Note: the PDK is modified. The flow below ran on ASAP7 with modified .lib files, in which the cells' delays, pin capacitances and power were randomly rescaled. The results are therefore not those of the original ASAP7. The other PDK files (.lef, .gds, wire RC) are unchanged.

==> src/rtl/i2c_slave_regfile_controller_if.sv <==
// Byte-engine and register-file signal bundle for i2c_slave_regfile_controller.
interface i2c_slave_regfile_controller_if #(
  parameter int unsigned REG_COUNT_LOG2 = 5
) ();
  logic                      Slave_AddrMatch;
  logic                      Slave_RW;
  logic                      Slave_ByteRcvd;
  logic [7:0]                Slave_RxData;
  logic                      Slave_TxReq;
  logic                      Slave_StopDet;
  logic                      Slave_ACK;
  logic [7:0]                Slave_TxData;
  logic                      Slave_TxValid;
  logic [REG_COUNT_LOG2-1:0] RAM_ADD;
  logic [7:0]                RAM_DIN;
  logic                      RAM_W;
  logic [7:0]                RAM_RDOUT;

  modport slave (
    input  Slave_AddrMatch, Slave_RW, Slave_ByteRcvd, Slave_RxData, Slave_TxReq, Slave_StopDet,
    input  RAM_RDOUT,
    output Slave_ACK, Slave_TxData, Slave_TxValid, RAM_ADD, RAM_DIN, RAM_W
  );

  modport master (
    output Slave_AddrMatch, Slave_RW, Slave_ByteRcvd, Slave_RxData, Slave_TxReq, Slave_StopDet,
    output RAM_RDOUT,
    input  Slave_ACK, Slave_TxData, Slave_TxValid, RAM_ADD, RAM_DIN, RAM_W
  );
endinterface

==> src/rtl/i2c_slave_regfile_controller.sv <==
// I2C slave register-file controller: pointer write, auto-increment burst write/read.
// Optional I2C_SLAVE_WRITE_PROTECT_EN adds a Write_Protect input gating data writes.
module i2c_slave_regfile_controller #(
  parameter logic [6:0]  SLAVE_ADDR     = 7'b1100111,
  parameter int unsigned REG_COUNT_LOG2 = 5
) (
  input  logic clk,
  input  logic reset,
  i2c_slave_regfile_controller_if.slave bus,
  output logic Slave_Busy,
  output logic Transaction_Done
`ifdef I2C_SLAVE_WRITE_PROTECT_EN
  ,
  input  logic Write_Protect
`endif
);

  typedef enum logic [2:0] {
    StIdle, StGetRegaddr, StWriteData, StReadFetch, StReadPresent, StReadWait
  } state_e;

  state_e state_q, state_d;

  logic [REG_COUNT_LOG2-1:0] ptr_q, ptr_d, ram_add_q, ram_add_d;
  logic [7:0] ram_din_q, ram_din_d, tx_data_q, tx_data_d;
  logic ram_w_q, ram_w_d, ack_q, ack_d, tx_valid_q, tx_valid_d;
  logic busy_q, busy_d, done_q, done_d;
  logic [7:0] upper_bits;
  logic addr_ok, restart, wp;

`ifdef I2C_SLAVE_WRITE_PROTECT_EN
  assign wp = Write_Protect;
`else
  assign wp = 1'b0;
`endif

  assign upper_bits = bus.Slave_RxData >> REG_COUNT_LOG2;
  assign addr_ok    = (upper_bits == 8'd0);
  // START/STOP override every state; per-state actions are suppressed that cycle.
  assign restart    = bus.Slave_AddrMatch | bus.Slave_StopDet;

  always_ff @(posedge clk) begin
    if (!reset) state_q <= StIdle;
    else        state_q <= state_d;
  end

  always_comb begin
    state_d = state_q;
    if (bus.Slave_AddrMatch) begin
      state_d = bus.Slave_RW ? StReadWait : StGetRegaddr;
    end else if (bus.Slave_StopDet) begin
      state_d = StIdle;
    end else begin
      unique case (state_q)
        StGetRegaddr:  if (bus.Slave_ByteRcvd) state_d = addr_ok ? StWriteData : StIdle;
        StReadWait:    if (bus.Slave_TxReq) state_d = StReadFetch;
        StReadFetch:   state_d = StReadPresent;
        StReadPresent: state_d = StReadWait;
        default:       state_d = state_q;
      endcase
    end
  end

  always_comb begin
    ptr_d      = ptr_q;
    ram_add_d  = ram_add_q;
    ram_din_d  = ram_din_q;
    tx_data_d  = tx_data_q;
    ram_w_d    = 1'b0;
    ack_d      = 1'b0;
    tx_valid_d = 1'b0;
    done_d     = bus.Slave_StopDet & busy_q;
    busy_d     = busy_q;
    if (bus.Slave_AddrMatch)    busy_d = 1'b1;
    else if (bus.Slave_StopDet) busy_d = 1'b0;
    if (!restart) begin
      unique case (state_q)
        StGetRegaddr: begin
          if (bus.Slave_ByteRcvd && addr_ok) begin
            ptr_d = bus.Slave_RxData[REG_COUNT_LOG2-1:0];
            ack_d = 1'b1;
          end
        end
        StWriteData: begin
          if (bus.Slave_ByteRcvd && !wp) begin
            ram_add_d = ptr_q;
            ram_din_d = bus.Slave_RxData;
            ram_w_d   = 1'b1;
            ack_d     = 1'b1;
            ptr_d     = ptr_q + 1'b1;
          end
        end
        StReadWait: if (bus.Slave_TxReq) ram_add_d = ptr_q;
        StReadPresent: begin
          tx_data_d  = bus.RAM_RDOUT;
          tx_valid_d = 1'b1;
          ptr_d      = ptr_q + 1'b1;
        end
        default: ;
      endcase
    end
  end

  always_ff @(posedge clk) begin
    if (!reset) begin
      ptr_q      <= '0;
      ram_add_q  <= '0;
      ram_din_q  <= '0;
      tx_data_q  <= '0;
      ram_w_q    <= 1'b0;
      ack_q      <= 1'b0;
      tx_valid_q <= 1'b0;
      busy_q     <= 1'b0;
      done_q     <= 1'b0;
    end else begin
      ptr_q      <= ptr_d;
      ram_add_q  <= ram_add_d;
      ram_din_q  <= ram_din_d;
      tx_data_q  <= tx_data_d;
      ram_w_q    <= ram_w_d;
      ack_q      <= ack_d;
      tx_valid_q <= tx_valid_d;
      busy_q     <= busy_d;
      done_q     <= done_d;
    end
  end

  assign bus.Slave_ACK     = ack_q;
  assign bus.Slave_TxData  = tx_data_q;
  assign bus.Slave_TxValid = tx_valid_q;
  assign bus.RAM_ADD       = ram_add_q;
  assign bus.RAM_DIN       = ram_din_q;
  assign bus.RAM_W         = ram_w_q;
  assign Slave_Busy        = busy_q;
  assign Transaction_Done  = done_q;

endmodule

==> src/flat_wrapper.sv <==
// flat-port wrapper written by rule: the top's interface ports become plain ports
module i2c_slave_regfile_controller_flat 
#(
  parameter logic [6:0]  SLAVE_ADDR     = 7'b1100111,
  parameter int unsigned REG_COUNT_LOG2 = 5
)
  (clk, reset, Slave_Busy, Transaction_Done, bus_Slave_AddrMatch, bus_Slave_RW, bus_Slave_ByteRcvd, bus_Slave_RxData, bus_Slave_TxReq, bus_Slave_StopDet, bus_RAM_RDOUT, bus_Slave_ACK, bus_Slave_TxData, bus_Slave_TxValid, bus_RAM_ADD, bus_RAM_DIN, bus_RAM_W);
  i2c_slave_regfile_controller_if #(.REG_COUNT_LOG2(REG_COUNT_LOG2)) bus_i ();
  input  logic clk;
  input  logic reset;
  output logic Slave_Busy;
  output logic Transaction_Done;
  input wire logic [$bits(bus_i.Slave_AddrMatch)-1:0] bus_Slave_AddrMatch;
  input wire logic [$bits(bus_i.Slave_RW)-1:0] bus_Slave_RW;
  input wire logic [$bits(bus_i.Slave_ByteRcvd)-1:0] bus_Slave_ByteRcvd;
  input wire logic [$bits(bus_i.Slave_RxData)-1:0] bus_Slave_RxData;
  input wire logic [$bits(bus_i.Slave_TxReq)-1:0] bus_Slave_TxReq;
  input wire logic [$bits(bus_i.Slave_StopDet)-1:0] bus_Slave_StopDet;
  input wire logic [$bits(bus_i.RAM_RDOUT)-1:0] bus_RAM_RDOUT;
  output wire logic [$bits(bus_i.Slave_ACK)-1:0] bus_Slave_ACK;
  output wire logic [$bits(bus_i.Slave_TxData)-1:0] bus_Slave_TxData;
  output wire logic [$bits(bus_i.Slave_TxValid)-1:0] bus_Slave_TxValid;
  output wire logic [$bits(bus_i.RAM_ADD)-1:0] bus_RAM_ADD;
  output wire logic [$bits(bus_i.RAM_DIN)-1:0] bus_RAM_DIN;
  output wire logic [$bits(bus_i.RAM_W)-1:0] bus_RAM_W;
  assign bus_i.Slave_AddrMatch = bus_Slave_AddrMatch;
  assign bus_i.Slave_RW = bus_Slave_RW;
  assign bus_i.Slave_ByteRcvd = bus_Slave_ByteRcvd;
  assign bus_i.Slave_RxData = bus_Slave_RxData;
  assign bus_i.Slave_TxReq = bus_Slave_TxReq;
  assign bus_i.Slave_StopDet = bus_Slave_StopDet;
  assign bus_i.RAM_RDOUT = bus_RAM_RDOUT;
  assign bus_Slave_ACK = bus_i.Slave_ACK;
  assign bus_Slave_TxData = bus_i.Slave_TxData;
  assign bus_Slave_TxValid = bus_i.Slave_TxValid;
  assign bus_RAM_ADD = bus_i.RAM_ADD;
  assign bus_RAM_DIN = bus_i.RAM_DIN;
  assign bus_RAM_W = bus_i.RAM_W;
  i2c_slave_regfile_controller #(.SLAVE_ADDR(SLAVE_ADDR), .REG_COUNT_LOG2(REG_COUNT_LOG2)) u_core (.clk(clk), .reset(reset), .bus(bus_i), .Slave_Busy(Slave_Busy), .Transaction_Done(Transaction_Done));
endmodule
==> config.mk <==
export PLATFORM = asap7
export DESIGN_NAME = i2c_slave_regfile_controller_flat
export DESIGN_NICKNAME = d
export VERILOG_FILES = /design/src/rtl/i2c_slave_regfile_controller_if.sv /design/src/rtl/i2c_slave_regfile_controller.sv /design/src/flat_wrapper.sv
export SDC_FILE = /design/constraint.sdc
export NUM_CORES = 1
export LEC_CHECK = 0
export BUFFER_PORTS_ARGS = -buffer_cell BUFx2_ASAP7_75t_R
export CORE_AREA = 1 1 8.9 9.1
export CORNER = WC
export DETAILED_ROUTE_END_ITERATION = 10
export DIE_AREA = 0 0 9.9 10.1
export PLACE_DENSITY = 0.71
export SETUP_SLACK_MARGIN = 5.0
export SYNTH_ARGS = -nofsm -noshare
export SYNTH_HDL_FRONTEND = slang
export SYNTH_SLANG_ARGS = --single-unit
export WC_NLDM_LIB_FILES = /design/modified/asap7sc7p5t_AO_RVT_SS_nldm_211120.lib /design/modified/asap7sc7p5t_INVBUF_RVT_SS_nldm_220122.lib /design/modified/asap7sc7p5t_OA_RVT_SS_nldm_211120.lib /design/modified/asap7sc7p5t_SIMPLE_RVT_SS_nldm_211120.lib /design/modified/asap7sc7p5t_SEQ_RVT_SS_nldm_220123.lib
==> constraint.sdc <==
# times in ps, capacitances in fF
create_clock -name clk -period 740 [get_ports clk]
set_input_delay 148 -clock clk [delete_from_list [all_inputs] [get_ports clk]]
set_output_delay 148 -clock clk [all_outputs]
set_load 2 [all_outputs]
==> asap7_excerpts/config.mk <==
# Some lines of asap7/config.mk
# The design's config.mk overrides what is set with ?=.
export DONT_USE_CELLS          = *x1p*_ASAP7* *xp*_ASAP7*
export DONT_USE_CELLS          += SDF* ICG*
export IO_PLACER_H             ?= M4
export IO_PLACER_V             ?= M5
export PLACE_DENSITY ?= 0.60
export MIN_ROUTING_LAYER       ?= M2
export MIN_CLK_ROUTING_LAYER   ?= M4
export MAX_ROUTING_LAYER       ?= M7
==> asap7_excerpts/tech.lef <==
# Some lines of asap7/lef/asap7_tech_1x_201209.lef
LAYER M2
  TYPE ROUTING ;
  DIRECTION HORIZONTAL ;
  WIDTH 0.018 ;
  PITCH 0.045 0.036 ;
END M2
LAYER M3
  TYPE ROUTING ;
  DIRECTION VERTICAL ;
  PITCH 0.036 ;
  WIDTH 0.018 ;
END M3
LAYER M4
  TYPE ROUTING ;
  DIRECTION HORIZONTAL ;
  PITCH 0.048 ;
  WIDTH 0.024 ;
END M4
LAYER M5
  TYPE ROUTING ;
  DIRECTION VERTICAL ;
  PITCH 0.048 ;
  WIDTH 0.024 ;
END M5
LAYER M6
  TYPE ROUTING ;
  DIRECTION HORIZONTAL ;
  PITCH 0.064 ;
  WIDTH 0.032 ;
END M6
LAYER M7
  TYPE ROUTING ;
  DIRECTION VERTICAL ;
  PITCH 0.064 ;
  WIDTH 0.032 ;
  TYPE ROUTING ;
  DIRECTION VERTICAL ;
END M7
# Some lines of asap7/lef/asap7sc7p5t_28_R_1x_220121a.lef
SITE asap7sc7p5t
  CLASS CORE ;
  SIZE 0.054 BY 0.270 ;
END asap7sc7p5t
==> asap7_excerpts/setRC.tcl <==
# Some lines of asap7/setRC.tcl
# kohm/um and fF/um, for estimates until the routed wires are extracted.
set_layer_rc -layer M2 -resistance 4.62311E-02 -capacitance 1.84542E-01
set_layer_rc -layer M3 -resistance 3.63251E-02 -capacitance 1.53955E-01
set_layer_rc -layer M4 -resistance 2.03083E-02 -capacitance 1.89434E-01
set_layer_rc -layer M5 -resistance 1.93005E-02 -capacitance 1.71593E-01
set_layer_rc -layer M6 -resistance 1.18619E-02 -capacitance 1.76146E-01
set_layer_rc -layer M7 -resistance 1.25311E-02 -capacitance 1.47030E-01
set_wire_rc -signal -resistance 3.23151E-02 -capacitance 1.73323E-01
set_wire_rc -clock -resistance 5.13971E-02 -capacitance 1.44549E-01
==> asap7_excerpts/modified/cells.lib <==
/* Modified .lib (not the original ASAP7 values) */
/* Excerpt of the modified library that the flow read. Cells: for some kinds of gate, the type with
   the most instances after synthesis of the first run. Some cells of the worst setup path after
   layout of the first run are included. Delay tables are given for some arcs of that path, cut to
   the rows and columns near its slews and loads. Where several tables fit an arc's edges, the
   slowest sets its delay; tables that set no delay on this path are left out. The other tables are
   samples, cut to their first index points. All files have the units and conditions of the first.
   Other cells, attributes and tables are omitted. */
/* /design/modified/asap7sc7p5t_AO_RVT_SS_nldm_211120.lib (modified) */
library (asap7sc7p5t_AO_RVT_SS_nldm_211120) {
  delay_model : table_lookup;
  capacitive_load_unit (1,ff);
  leakage_power_unit : "1pW";
  time_unit : "1ps";
  voltage_unit : "1V";
  nom_voltage : 0.63;
  lu_table_template (delay_template_7x7_x1) {
    variable_1 : input_net_transition;
    variable_2 : total_output_net_capacitance;
  }
  power_lut_template (power_template_7x7_x1) {
    variable_1 : input_transition_time;
    variable_2 : total_output_net_capacitance;
  }
  cell (AO21x1_ASAP7_75t_R) {
    area : 0.08748;
    leakage_power () {
      value : 2824.16;
    }
    pin (Y) {
      direction : output;
      function : "(A1 * A2) + (B)";
      max_capacitance : 46.08;
      timing () {
        related_pin : "A1";
        timing_sense : positive_unate;
        timing_type : combinational;
        cell_rise (delay_template_7x7_x1) {
          index_1 ("5, 10");
          index_2 ("0.72, 1.44");
          values ( \
            "35.3238, 42.8404", \
            "37.1314, 44.6525" \
          );
        }
      }
      internal_power () {
        related_pin : "B";
        when : "(!A1 * !A2)";
        rise_power (power_template_7x7_x1) {
          index_1 ("5, 10");
          index_2 ("0.72, 1.44");
          values ( \
            "0.0503661, 0.0520184", \
            "0.0489072, 0.0506234" \
          );
        }
      }
    }
    pin (A1) {
      direction : input;
      capacitance : 0.519651;
    }
    pin (A2) {
      direction : input;
      capacitance : 0.533535;
    }
    pin (B) {
      direction : input;
      capacitance : 0.534432;
    }
  }
}
/* /design/modified/asap7sc7p5t_INVBUF_RVT_SS_nldm_220122.lib (modified) */
library (asap7sc7p5t_INVBUF_RVT_SS_nldm_211120) {
  lu_table_template (delay_template_7x7_x1) {
    variable_1 : input_net_transition;
    variable_2 : total_output_net_capacitance;
  }
  cell (BUFx2_ASAP7_75t_R) {
    area : 0.0729;
    leakage_power () {
      value : 2187.64;
    }
    pin (Y) {
      direction : output;
      function : "A";
      max_capacitance : 92.16;
      timing () {
        related_pin : "A";
        timing_sense : positive_unate;
        timing_type : combinational;
        cell_rise (delay_template_7x7_x1) {
          index_1 ("5, 10");
          index_2 ("1.44, 2.88, 5.76");
          values ( \
            "25.8715, 31.4871, 41.7273", \
            "27.8825, 33.5231, 43.658" \
          );
        }
      }
    }
    pin (A) {
      direction : input;
      capacitance : 0.511565;
    }
  }
  cell (INVx1_ASAP7_75t_R) {
    area : 0.04374;
    leakage_power () {
      value : 1117.31;
    }
    pin (Y) {
      direction : output;
      function : "!A";
      max_capacitance : 46.08;
      timing () {
        related_pin : "A";
        timing_sense : negative_unate;
        timing_type : combinational;
        cell_rise (delay_template_7x7_x1) {
          index_1 ("5, 10, 20");
          index_2 ("0.72, 1.44, 2.88");
          values ( \
            "11.4264, 16.8168, 27.4605", \
            "13.4613, 18.8889, 29.5448", \
            "17.4915, 23.0331, 33.7129" \
          );
        }
      }
    }
    pin (A) {
      direction : input;
      capacitance : 0.706095;
    }
  }
}
/* /design/modified/asap7sc7p5t_OA_RVT_SS_nldm_211120.lib (modified) */
library (asap7sc7p5t_OA_RVT_SS_nldm_211120) {
  lu_table_template (delay_template_7x7_x1) {
    variable_1 : input_net_transition;
    variable_2 : total_output_net_capacitance;
  }
  power_lut_template (power_template_7x7_x1) {
    variable_1 : input_transition_time;
    variable_2 : total_output_net_capacitance;
  }
  cell (OA211x2_ASAP7_75t_R) {
    area : 0.11664;
    leakage_power () {
      value : 5499.56;
    }
    pin (Y) {
      direction : output;
      function : "(A1 * B * C) + (A2 * B * C)";
      max_capacitance : 92.16;
      timing () {
        related_pin : "C";
        timing_sense : positive_unate;
        timing_type : combinational;
        when : "(A1 * A2 * B)";
        cell_fall (delay_template_7x7_x1) {
          index_1 ("40, 80, 160, 320");
          index_2 ("1.44, 2.88");
          values ( \
            "127.236, 138.999", \
            "155.543, 167.158", \
            "205.236, 217.768", \
            "276.046, 290.123" \
          );
        }
      }
      internal_power () {
        related_pin : "C";
        when : "(!A1 * A2 * B)";
        rise_power (power_template_7x7_x1) {
          index_1 ("5, 10, 20");
          index_2 ("1.44, 2.88");
          values ( \
            "0.111037, 0.113947", \
            "0.110515, 0.113433", \
            "0.109596, 0.112746" \
          );
        }
      }
    }
    pin (A1) {
      direction : input;
      capacitance : 0.561122;
    }
    pin (A2) {
      direction : input;
      capacitance : 0.59694;
    }
    pin (B) {
      direction : input;
      capacitance : 0.452528;
    }
    pin (C) {
      direction : input;
      capacitance : 0.465193;
    }
  }
  cell (OA21x2_ASAP7_75t_R) {
    area : 0.10206;
    pin (Y) {
      direction : output;
      function : "(A1 * B) + (A2 * B)";
      max_capacitance : 92.16;
      timing () {
        related_pin : "A2";
        timing_sense : positive_unate;
        timing_type : combinational;
        cell_fall (delay_template_7x7_x1) {
          index_1 ("10, 20, 40");
          index_2 ("1.44, 2.88");
          values ( \
            "70.5216, 80.4747", \
            "75.6647, 85.6272", \
            "87.3245, 97.237" \
          );
        }
      }
    }
    pin (A1) {
      direction : input;
      capacitance : 0.636126;
    }
    pin (A2) {
      direction : input;
      capacitance : 0.673226;
    }
    pin (B) {
      direction : input;
      capacitance : 0.659194;
    }
  }
}
/* /design/modified/asap7sc7p5t_SIMPLE_RVT_SS_nldm_211120.lib (modified) */
library (asap7sc7p5t_SIMPLE_RVT_SS_nldm_211120) {
  lu_table_template (delay_template_7x7_x1) {
    variable_1 : input_net_transition;
    variable_2 : total_output_net_capacitance;
  }
  cell (AND3x1_ASAP7_75t_R) {
    area : 0.08748;
    leakage_power () {
      value : 1824.44;
    }
    pin (Y) {
      direction : output;
      function : "(A * B * C)";
      max_capacitance : 46.08;
      timing () {
        related_pin : "A";
        timing_sense : positive_unate;
        timing_type : combinational;
        cell_rise (delay_template_7x7_x1) {
          index_1 ("5, 10, 20");
          index_2 ("0.72, 1.44, 2.88");
          values ( \
            "33.0103, 39.0153, 49.4332", \
            "34.2563, 40.2259, 50.6736", \
            "37.1125, 43.0997, 53.54" \
          );
        }
      }
    }
    pin (A) {
      direction : input;
      capacitance : 0.619995;
    }
    pin (B) {
      direction : input;
      capacitance : 0.57758;
    }
    pin (C) {
      direction : input;
      capacitance : 0.576688;
    }
  }
  cell (NAND2x1_ASAP7_75t_R) {
    area : 0.08748;
    leakage_power () {
      value : 2478.36;
    }
    pin (Y) {
      direction : output;
      function : "(!A) + (!B)";
      max_capacitance : 46.08;
      timing () {
        related_pin : "A";
        timing_sense : negative_unate;
        timing_type : combinational;
        cell_rise (delay_template_7x7_x1) {
          index_1 ("5, 10, 20");
          index_2 ("0.72, 1.44");
          values ( \
            "16.3039, 21.4736", \
            "18.0948, 23.3089", \
            "21.948, 27.1305" \
          );
        }
      }
    }
    pin (A) {
      direction : input;
      capacitance : 1.16537;
    }
    pin (B) {
      direction : input;
      capacitance : 1.1648;
    }
  }
  cell (NOR2x1_ASAP7_75t_R) {
    area : 0.08748;
    leakage_power () {
      value : 3164.92;
    }
    pin (Y) {
      direction : output;
      function : "(!A * !B)";
      max_capacitance : 46.08;
      timing () {
        related_pin : "A";
        timing_sense : negative_unate;
        timing_type : combinational;
        cell_rise (delay_template_7x7_x1) {
          index_1 ("5, 10, 20");
          index_2 ("0.72, 1.44");
          values ( \
            "20.3593, 27.1484", \
            "22.7421, 29.5816", \
            "26.8672, 33.7578" \
          );
        }
      }
    }
    pin (A) {
      direction : input;
      capacitance : 1.07183;
    }
    pin (B) {
      direction : input;
      capacitance : 1.08945;
    }
  }
  cell (OR3x1_ASAP7_75t_R) {
    area : 0.08748;
    leakage_power () {
      value : 2715.93;
    }
    pin (Y) {
      direction : output;
      function : "(A) + (B) + (C)";
      max_capacitance : 46.08;
    }
    pin (A) {
      direction : input;
      capacitance : 0.637048;
    }
    pin (B) {
      direction : input;
      capacitance : 0.592647;
    }
    pin (C) {
      direction : input;
      capacitance : 0.593252;
    }
  }
  cell (OR4x1_ASAP7_75t_R) {
    area : 0.10206;
    pin (Y) {
      direction : output;
      function : "(A) + (B) + (C) + (D)";
      max_capacitance : 46.08;
      timing () {
        related_pin : "C";
        timing_sense : positive_unate;
        timing_type : combinational;
        cell_fall (delay_template_7x7_x1) {
          index_1 ("40, 80");
          index_2 ("1.44, 2.88, 5.76");
          values ( \
            "95.8437, 109.998, 133.386", \
            "104.958, 119.193, 142.757" \
          );
        }
      }
    }
    pin (A) {
      direction : input;
      capacitance : 0.642626;
    }
    pin (B) {
      direction : input;
      capacitance : 0.591461;
    }
    pin (C) {
      direction : input;
      capacitance : 0.586789;
    }
    pin (D) {
      direction : input;
      capacitance : 0.608937;
    }
  }
  cell (XOR2x2_ASAP7_75t_R) {
    area : 0.16038;
    leakage_power () {
      value : 5036.04;
    }
    pin (Y) {
      direction : output;
      function : "(A * !B) + (!A * B)";
      max_capacitance : 92.16;
      timing () {
        related_pin : "A";
        timing_sense : positive_unate;
        timing_type : combinational;
        when : "!B";
        cell_rise (delay_template_7x7_x1) {
          index_1 ("5, 10, 20");
          index_2 ("1.44, 2.88");
          values ( \
            "55.0742, 65.2538", \
            "57.5027, 67.6605", \
            "61.686, 71.8435" \
          );
        }
      }
    }
    pin (A) {
      direction : input;
      capacitance : 0.872673;
    }
    pin (B) {
      direction : input;
      capacitance : 0.928191;
    }
  }
}
/* /design/modified/asap7sc7p5t_SEQ_RVT_SS_nldm_220123.lib (modified) */
library (asap7sc7p5t_SEQ_RVT_SS_nldm_220123) {
  lu_table_template (delay_template_7x7) {
    variable_1 : input_net_transition;
    variable_2 : total_output_net_capacitance;
  }
  power_lut_template (passive_power_template_7x1) {
    variable_1 : input_transition_time;
  }
  cell (DFFHQNx1_ASAP7_75t_R) {
    area : 0.2916;
    leakage_power () {
      value : 4564.95;
    }
    pin (QN) {
      direction : output;
      function : "IQN";
      max_capacitance : 46.08;
      timing () {
        related_pin : "CLK";
        timing_sense : non_unate;
        timing_type : rising_edge;
        cell_fall (delay_template_7x7) {
          index_1 ("40, 80");
          index_2 ("1.44, 2.88, 5.76");
          values ( \
            "140.525, 161.068, 190.986", \
            "157.215, 177.749, 207.664" \
          );
        }
      }
    }
    pin (CLK) {
      direction : input;
      capacitance : 0.437705;
      internal_power () {
        when : "(!D * !QN)";
        fall_power (passive_power_template_7x1) {
          index_1 ("5, 10, 20");
          values ( \
            "0.243703, 0.242567, 0.240355" \
          );
        }
      }
    }
    pin (D) {
      direction : input;
      capacitance : 0.514231;
    }
    ff (IQN,IQNN) {
      clocked_on : "CLK";
      next_state : "!D";
    }
  }
}
Results with the modified .lib:
Use of the excerpt's cells after synthesis of the first run
Cells by type: DFFHQNx1 (count 34, total area 9.914 um^2); INVx1 (count 33, total area 1.443 um^2); OA211x2 (count 26, total area 3.033 um^2); AO21x1 (count 22, total area 1.925 um^2); BUFx2 (count 12, total area 0.875 um^2); AND3x1 (count 10, total area 0.875 um^2); NAND2x1 (count 9, total area 0.787 um^2); OA21x2 (count 7, total area 0.714 um^2); NOR2x1 (count 6, total area 0.525 um^2); OR3x1 (count 2, total area 0.175 um^2); XOR2x2 (count 1, total area 0.160 um^2); OR4x1 (count 1, total area 0.102 um^2); types not in the excerpt (14) (count 28, total area 3.310 um^2); total (count 191, total area 23.838 um^2).

Worst setup path after layout of the first run, arc by arc
With extracted wires. A load is pins plus wire; the timer also models wire resistance, so a delay can differ from the table's value at that load.

Path type: reg2reg. Launch clock arrival: 80.1 ps.

Arc by arc: DFFHQNx1 (timing arc CLK to QN, edge in and out rise to fall, input wire delay 0.0 ps, input slew 49.0 ps, fanout 3, output load 4.44 fF, cell delay 180.8 ps, output arrival 260.9 ps); OA211x2 (timing arc C to Y, edge in and out fall to fall, input wire delay 0.2 ps, input slew 113.6 ps, fanout 2, output load 1.33 fF, cell delay 175.5 ps, output arrival 436.6 ps); OR4x1 (timing arc C to Y, edge in and out fall to fall, input wire delay 0.1 ps, input slew 47.8 ps, fanout 3, output load 2.96 fF, cell delay 112.3 ps, output arrival 549.0 ps); OA211x2 (timing arc C to Y, edge in and out fall to fall, input wire delay 0.3 ps, input slew 64.4 ps, fanout 1, output load 0.84 fF, cell delay 139.6 ps, output arrival 688.9 ps); OA21x2 (timing arc A2 to Y, edge in and out fall to fall, input wire delay 0.1 ps, input slew 40.0 ps, fanout 1, output load 0.59 fF, cell delay 81.5 ps, output arrival 770.5 ps).

Arrival time: 770.5 ps. Required time: 825.4 ps. Setup slack: 54.9 ps.

Results with the modified .lib:
==> results of run 1 <==
[logic make-up (layout without fill, tap and decap cells)]
kind of cell / count (synthesis) / in the layout / synth area share (%)
AO/OA/AOI/OAI: 65 / 65 / 29.5
buffers and inverters: 51 / 100 / 12.7
AND/OR/NAND/NOR: 40 / 40 / 15.5
flip-flops: 34 / 34 / 41.6
XOR/XNOR: 1 / 1 / 0.673
[worst max-delay path, delay by kind of cell (launching register included)]
| kind | cells | cell delay, ps |
|---|---|---|
| flops | 1 | 181 |
| compound gates | 3 | 397 |
| simple gates | 1 | 112 |
[stage by stage]
| step | utilization (%) | area, sq um | worst slack [ps] | cells |
|---|---|---|---|---|
| 4_1_cts | 47.5 | 29.1 | 56.5 | 298 |
| 6_report | 47.5 | 29.1 | 54.9 | 298 |
| 3_3_place_gp | 46.1 | 28.2 | 67.7 | 290 |
| 3_5_place_dp | 46.1 | 28.2 | 62.3 | 290 |
| 5_1_grt | 47.5 | 29.1 | 50.7 | 298 |
| 2_1_floorplan | - | 23.8 | 101 | 191 |
[area by class of cell]
cell class / instances / area share, %
Multi-Input combinational cell: 106 / 37.4
Sequential cell: 34 / 34.0
Timing Repair Buffer: 56 / 14.0
Tap cell: 58 / 5.81
Inverter: 36 / 5.71
Clock buffer: 8 / 3.05
[synthesized netlist by cell type (all sizes together)]
master,instances
OA21,7
OR5,1
AO21,22
AND2,6
AO32,3
OAI21,4
XOR2,1
OA211,26
NAND2,9
INV,36
OR3,2
OR4,1
DFFHQN,34
AND5,1
NOR3,1
AND3,10
AND4,3
NOR2,6
BUF,15
OA31,2
AOI21,1
[state kept, by name, indices dropped and copies added (netlist names)]
register                  flops
u_core.bus.RAM_DIN            8
u_core.bus.Slave_TxData       8
u_core.bus.RAM_ADD            5
u_core.ptr_q                  5
u_core.state_q                3
u_core.Slave_Busy             1
u_core.Transaction_Done       1
u_core.bus.RAM_W              1
u_core.bus.Slave_ACK          1
u_core.bus.Slave_TxValid      1
[power by group through the flow]
| stage | logic (mW) | registers (mW) | clock network, mW |
|---|---|---|---|
| global route | 0.00908 | 0.0242 | 0.0241 |
| detailed placement | 0.00857 | 0.0252 | 0 |
| floorplan | 0.00661 | 0.0250 | 0 |
| finish | 0.00858 | 0.0241 | 0.0223 |
| global placement | 0.00858 | 0.0252 | 0 |
| CTS | 0.00862 | 0.0241 | 0.0227 |
[how the worst max path moves through the flow]
stage                           start                end  slack (ps)  cells after the start
global placement    u_core.state_q[2]  u_core.state_q[1]          68                      4
finish              u_core.state_q[2]  u_core.state_q[1]          55                      4
CTS                 u_core.state_q[2]  u_core.state_q[1]          56                      4
floorplan           u_core.state_q[2]  u_core.state_q[1]         101                      6
detailed placement  u_core.state_q[2]  u_core.state_q[1]          62                      4
global route        u_core.state_q[2]  u_core.state_q[1]          51                      4
[metal layers]
layer  wire length, um  up-vias  track usage (%)
M1                   -      743                -
M2                 187      925             12.7
M3                 189      108             10.5
M4                  52       25             2.92
M5                  21        0             2.46
M6                   0        0                0
M7                   0        -                0
==> impl_metrics.tcl, run 1 <==
set metrics [dict create \
    rsz0062_at_grt "false" \
    tritoncts_clock_tree "done" \
    timing.hold.worst_path_depth 2 \
    area_of_all_sequential_standard_cells_sq_um 9.91 \
    worst-endpoint-arrival_ps 771 \
    grt_pass1_wl_um 748 \
    grt.overflow.total 0 \
    required_ps 825 \
    antenna-diode-count 0 \
    netlist_area_sq_um 23.8 \
    timing.rr.start "u_core.state_q[2]" \
    timing.final.crit_period_ps 685 \
    power_switching_share_pct 35.3 \
    critPathMostFrequentCell "OA211x2_ASAP7_75t_R" \
    drt-vias-per-instance 6.04 \
    synth.largest_area_cell "DFFHQNx1_ASAP7_75t_R" \
    cp_slowest_stage_delay_ps 181 \
    clk_latency_ps 80 \
    clkPwrFrac_pct 40.5 \
    die-area_sq_um 100 \
    postCtsResizedCells 0 \
    placer_congestion 0.531 \
    synthDistinctLibCells 26 \
    cts.sink_count 34 \
    crit_path_end_kind "flip-flop" \
    outcome "finished, final reports clean" \
    htreeDepth 2 \
    hold-worst-slack_ps 82.7 \
    vdd_ir_drop_max_mv 0.574 \
    p_seq_share_pct 43.9 \
    drt-wirelength-per-cell_um 1.51 \
    r2r_slack_ps 55 \
    area_taken_by_multi_input_logic_gates_sq_um 10.9 \
    placementRows 29 \
    critical_path_peak_fanout 3 \
    total_leakage_power_nw 653 \
    core_area_sq_um 61.3 \
    synth.ff_latch_count 34 \
    slew_headroom_pct 36.8 \
    finalMaxSlewViolations 0 \
    cellInternalPower_uw 34.9 \
    p_per_area_nw_per_um2 1890 \
    clock_tree.root_cell "BUFx2_ASAP7_75t_R" \
    clkSlewWorstSetupHoldPaths_ps 49 \
    post-cts-setup-buffers 0 \
    fin_crit_sh_pct 92.6 \
    hold_path_end "u_core.Transaction_Done" \
    crit_chain "OA211x2 -> OR4x1 -> OA211x2 -> OA21x2" \
    area.growth.synth_to_final_pct 22.2 \
    sum_of_internal_switching_and_leakage_power_uw 55.0 \
    path_class "reg2reg" \
    max-clock-path-buffers 2 \
    ys_seq_area_share_pct 41.6 \
    setup-tns-final_ps 0 \
    num_io_pins 49 \
    dpl.hpwl_um 327 \
    worst-r2r-cell-count 4 \
    drv.max_cap_violation_count 0 \
    cts_buffers 5 \
    min_from "bus_Slave_StopDet" \
    route.detailed.drc 0 \
    worst_slew_pin_slew_ps 202 \
    finalHoldViolCount 0 \
    post_synth_main_area_contributors "DFFHQNx1_ASAP7_75t_R (42%), OA211x2_ASAP7_75t_R (13%), AO21x1_ASAP7_75t_R (8.1%), INVx1_ASAP7_75t_R (6.1%), AND3x1_ASAP7_75t_R (3.7%)" \
    fmax_ghz 1.46 \
    reg2reg_to "u_core.state_q[1]" \
    postSynthAreaPerCell_sq_um 0.125 \
    ys_warn_count 1 \
    worst_path_max_delay_cell "DFFHQNx1_ASAP7_75t_R" \
    crit_path_start_kind "flip-flop" \
    synth_cells 191 \
    cts_hold_buf 0 \
    hold_class "in2reg" \
    track_usage_pct 5.80 \
    synth_top_cell_area_share_pct 41.6 \
    most_used_cells_in_the_layout_excluding_fill_and_tap_cells "BUFx2_ASAP7_75t_R (61), DFFHQNx1_ASAP7_75t_R (34), INVx1_ASAP7_75t_R (33), OA211x2_ASAP7_75t_R (26), AO21x1_ASAP7_75t_R (22)" \
    final_layout_size_suffix_gt1_share_pct 45.4 \
    drt_first_iter_violations 41 \
    net-switching-power_uw 19.4 \
    route.vias.total 1801 \
    fp.dieW_um 9.90 \
    finalClockSkew_ps 6.20 \
    initial_core_util_pct 38.9 \
    report.final.setup_viol 0 \
    n_fill_cell 331 \
    final_net_count 262 \
    io_buffers 48 \
    number_of_global_route_vias_before_repair 1730 \
    die_h_um 10.1 \
    synth.net_count 214 \
    grt_start_max_net_pins 38 \
    drt-pass1-iter-count 3 \
    finalWirelength_um 450 \
    power_frac_comb_pct 15.6 \
    mostFrequentLayoutCell "BUFx2_ASAP7_75t_R" \
    ant_nets 0 \
]
Power figures use the tool's default switching activity.
==> inputs of run 2 (changes only) <==
--- a/config.mk
+++ b/config.mk
@@ -5,12 +5,13 @@
 export SDC_FILE = /design/constraint.sdc
 export NUM_CORES = 1
 export LEC_CHECK = 0
-export BUFFER_PORTS_ARGS = -buffer_cell BUFx2_ASAP7_75t_R
+export BUFFER_PORTS_ARGS = -buffer_cell BUFx4_ASAP7_75t_R
 export CORE_AREA = 1 1 8.9 9.1
 export CORNER = WC
 export DETAILED_ROUTE_END_ITERATION = 10
 export DIE_AREA = 0 0 9.9 10.1
 export PLACE_DENSITY = 0.71
+export RECOVER_POWER = 25
 export SETUP_SLACK_MARGIN = 5.0
 export SYNTH_ARGS = -nofsm -noshare
 export SYNTH_HDL_FRONTEND = slang
Results with the modified .lib:
==> run 2 against run 1 <==
Against the previous run: sequential share of layout area shrank 1.5 points; combinational power up 8.2%; clock skew rose by 2.0 ps; design area grew 4.7%; core utilization up 2.2 points; count of clock-buffer cells in the layout fell by 1; largest cell class unchanged; sequential cell count did not move; critical path depth unchanged.
==> impl_metrics.tcl, run 2 (synthesis results as in run 1) <==
set metrics [dict create \
    outcome "finished, final reports clean" \
    final_ws_setup_ps 41.7 \
    finalHoldViolCount 0 \
    critical_path_peak_fanout 6 \
    p_per_area_nw_per_um2 1840 \
    clk_latency_ps 82 \
    die-area_sq_um 100 \
    ant_nets 0 \
    report.final.setup_viol 0 \
    post-cts-setup-buffers 0 \
    worst-r2r-cell-count 4 \
    finalMaxSlewViolations 0 \
    fp.dieW_um 9.90 \
    timing.rr.start "u_core.state_q[1]" \
    area_of_all_sequential_standard_cells_sq_um 9.91 \
    track_usage_pct 5.81 \
    route.detailed.drc 0 \
    vdd_ir_drop_max_mv 0.637 \
    initial_core_util_pct 38.9 \
    placementRows 29 \
    rsz0062_at_grt "false" \
    placed_cells 290 \
    endpoint "u_core.state_q[1]" \
    core_area_sq_um 61.3 \
    grt_pass1_wl_um 739 \
    finalWirelength_um 460 \
    total_leakage_power_nw 726 \
    dpl.hpwl_um 340 \
    required_ps 830 \
    reg2reg_to "u_core.state_q[1]" \
    cts_buffers 5 \
    drt_first_iter_violations 68 \
    path_class "reg2reg" \
    io_buffers 48 \
    antenna-diode-count 0 \
    slew_headroom_pct 54.5 \
    final_layout_size_suffix_gt1_share_pct 45.4 \
    tritoncts_clock_tree "done" \
    fmax_ghz 1.43 \
    hold_class "in2reg" \
    final_net_count 262 \
    n_fill_cell 335 \
    drt-vias-per-instance 6.03 \
    setup-tns-final_ps 0 \
    final_cells 298 \
    grt_start_max_net_pins 38 \
    timing.final.crit_period_ps 698 \
    drt-pass1-iter-count 3 \
    num_io_pins 49 \
    final_core_utilization_pct 49.8 \
    cts.sink_count 34 \
    crit_path_start_kind "flip-flop" \
    htreeDepth 2 \
    area_taken_by_multi_input_logic_gates_sq_um 10.9 \
    finalClockSkew_ps 8.20 \
    mostFrequentLayoutCell "BUFx4_ASAP7_75t_R" \
    worst_slew_pin_slew_ps 146 \
    drt-wirelength-per-cell_um 1.54 \
    cts_hold_buf 0 \
    worst-endpoint-arrival_ps 788 \
    max-clock-path-buffers 2 \
    most_used_cells_in_the_layout_excluding_fill_and_tap_cells "BUFx4_ASAP7_75t_R (48), DFFHQNx1_ASAP7_75t_R (34), INVx1_ASAP7_75t_R (33), OA211x2_ASAP7_75t_R (26), AO21x1_ASAP7_75t_R (22)" \
    number_of_global_route_vias_before_repair 1664 \
    crit_path_end_kind "flip-flop" \
    grt.overflow.total 0 \
    clock_tree.root_cell "BUFx2_ASAP7_75t_R" \
    postCtsResizedCells 0 \
    drv.max_cap_violation_count 0 \
    startpoint_of_the_most_critical_setup_path "u_core.state_q[1]" \
    r2r_slack_ps 42 \
    die_h_um 10.1 \
    placer_congestion 0.536 \
    fin_crit_sh_pct 94.4 \
    dp_worst_setup_slack_ps 48.6 \
    clkSlewWorstSetupHoldPaths_ps 55 \
    area.growth.synth_to_final_pct 28.0 \
    route.vias.total 1798 \
]
-- run 2: worst min-delay path by stage --
stage	slack, ps	cells after the start	from	to
3_5_place_dp	134	2	u_core.Slave_Busy	u_core.Transaction_Done
4_1_cts	84	2	bus_Slave_StopDet	u_core.Transaction_Done
2_1_floorplan	144	1	bus_Slave_StopDet	u_core.Transaction_Done
3_3_place_gp	134	2	u_core.Slave_Busy	u_core.Transaction_Done
6_report	87	2	bus_Slave_StopDet	u_core.Transaction_Done
5_1_grt	78	2	bus_Slave_StopDet	u_core.Transaction_Done
-- run 2: final cells by class --
| type | count | area share [%] |
|---|---|---|
| multi-input combinational | 106 | 35.7 |
| sequential | 34 | 32.5 |
| timing repair buffer | 56 | 18.0 |
| tap | 58 | 5.54 |
| inverter | 36 | 5.45 |
| clock buffer | 7 | 2.63 |
| clock inverter | 1 | 0.191 |
-- run 2: metrics by stage --
step	power (mW)	hold WS (ps)	area, sq um
2_1_floorplan	0.0316	144	23.8
3_3_place_gp	0.0344	134	29.6
3_5_place_dp	0.0345	134	29.6
4_1_cts	0.0566	84.2	30.5
5_1_grt	0.0587	77.8	30.5
6_report	0.0562	86.9	30.5
-- run 2: power by group --
group,leakage (nW),internal (mW),switching (mW)
combinational,584,0.00340,0.00529
sequential,126,0.0235,0.000574
clock,17.0,0.00791,0.0149
total,726,0.0348,0.0207
-- run 2: routing by layer --
layer,vias to the layer above,GRT usage [%],wire length [um]
M1,743,-,-
M2,923,13.8,192
M3,106,9.57,189
M4,26,2.76,54
M5,0,2.72,24
M6,0,0,0
M7,-,0,0
-- run 2: critical path: stages (launching register included) --
cell,delay [ps]
DFFHQNx1_ASAP7_75t_R,191
OA211x2_ASAP7_75t_R,181
OR4x1_ASAP7_75t_R,114
OA211x2_ASAP7_75t_R,138
OA21x2_ASAP7_75t_R,82
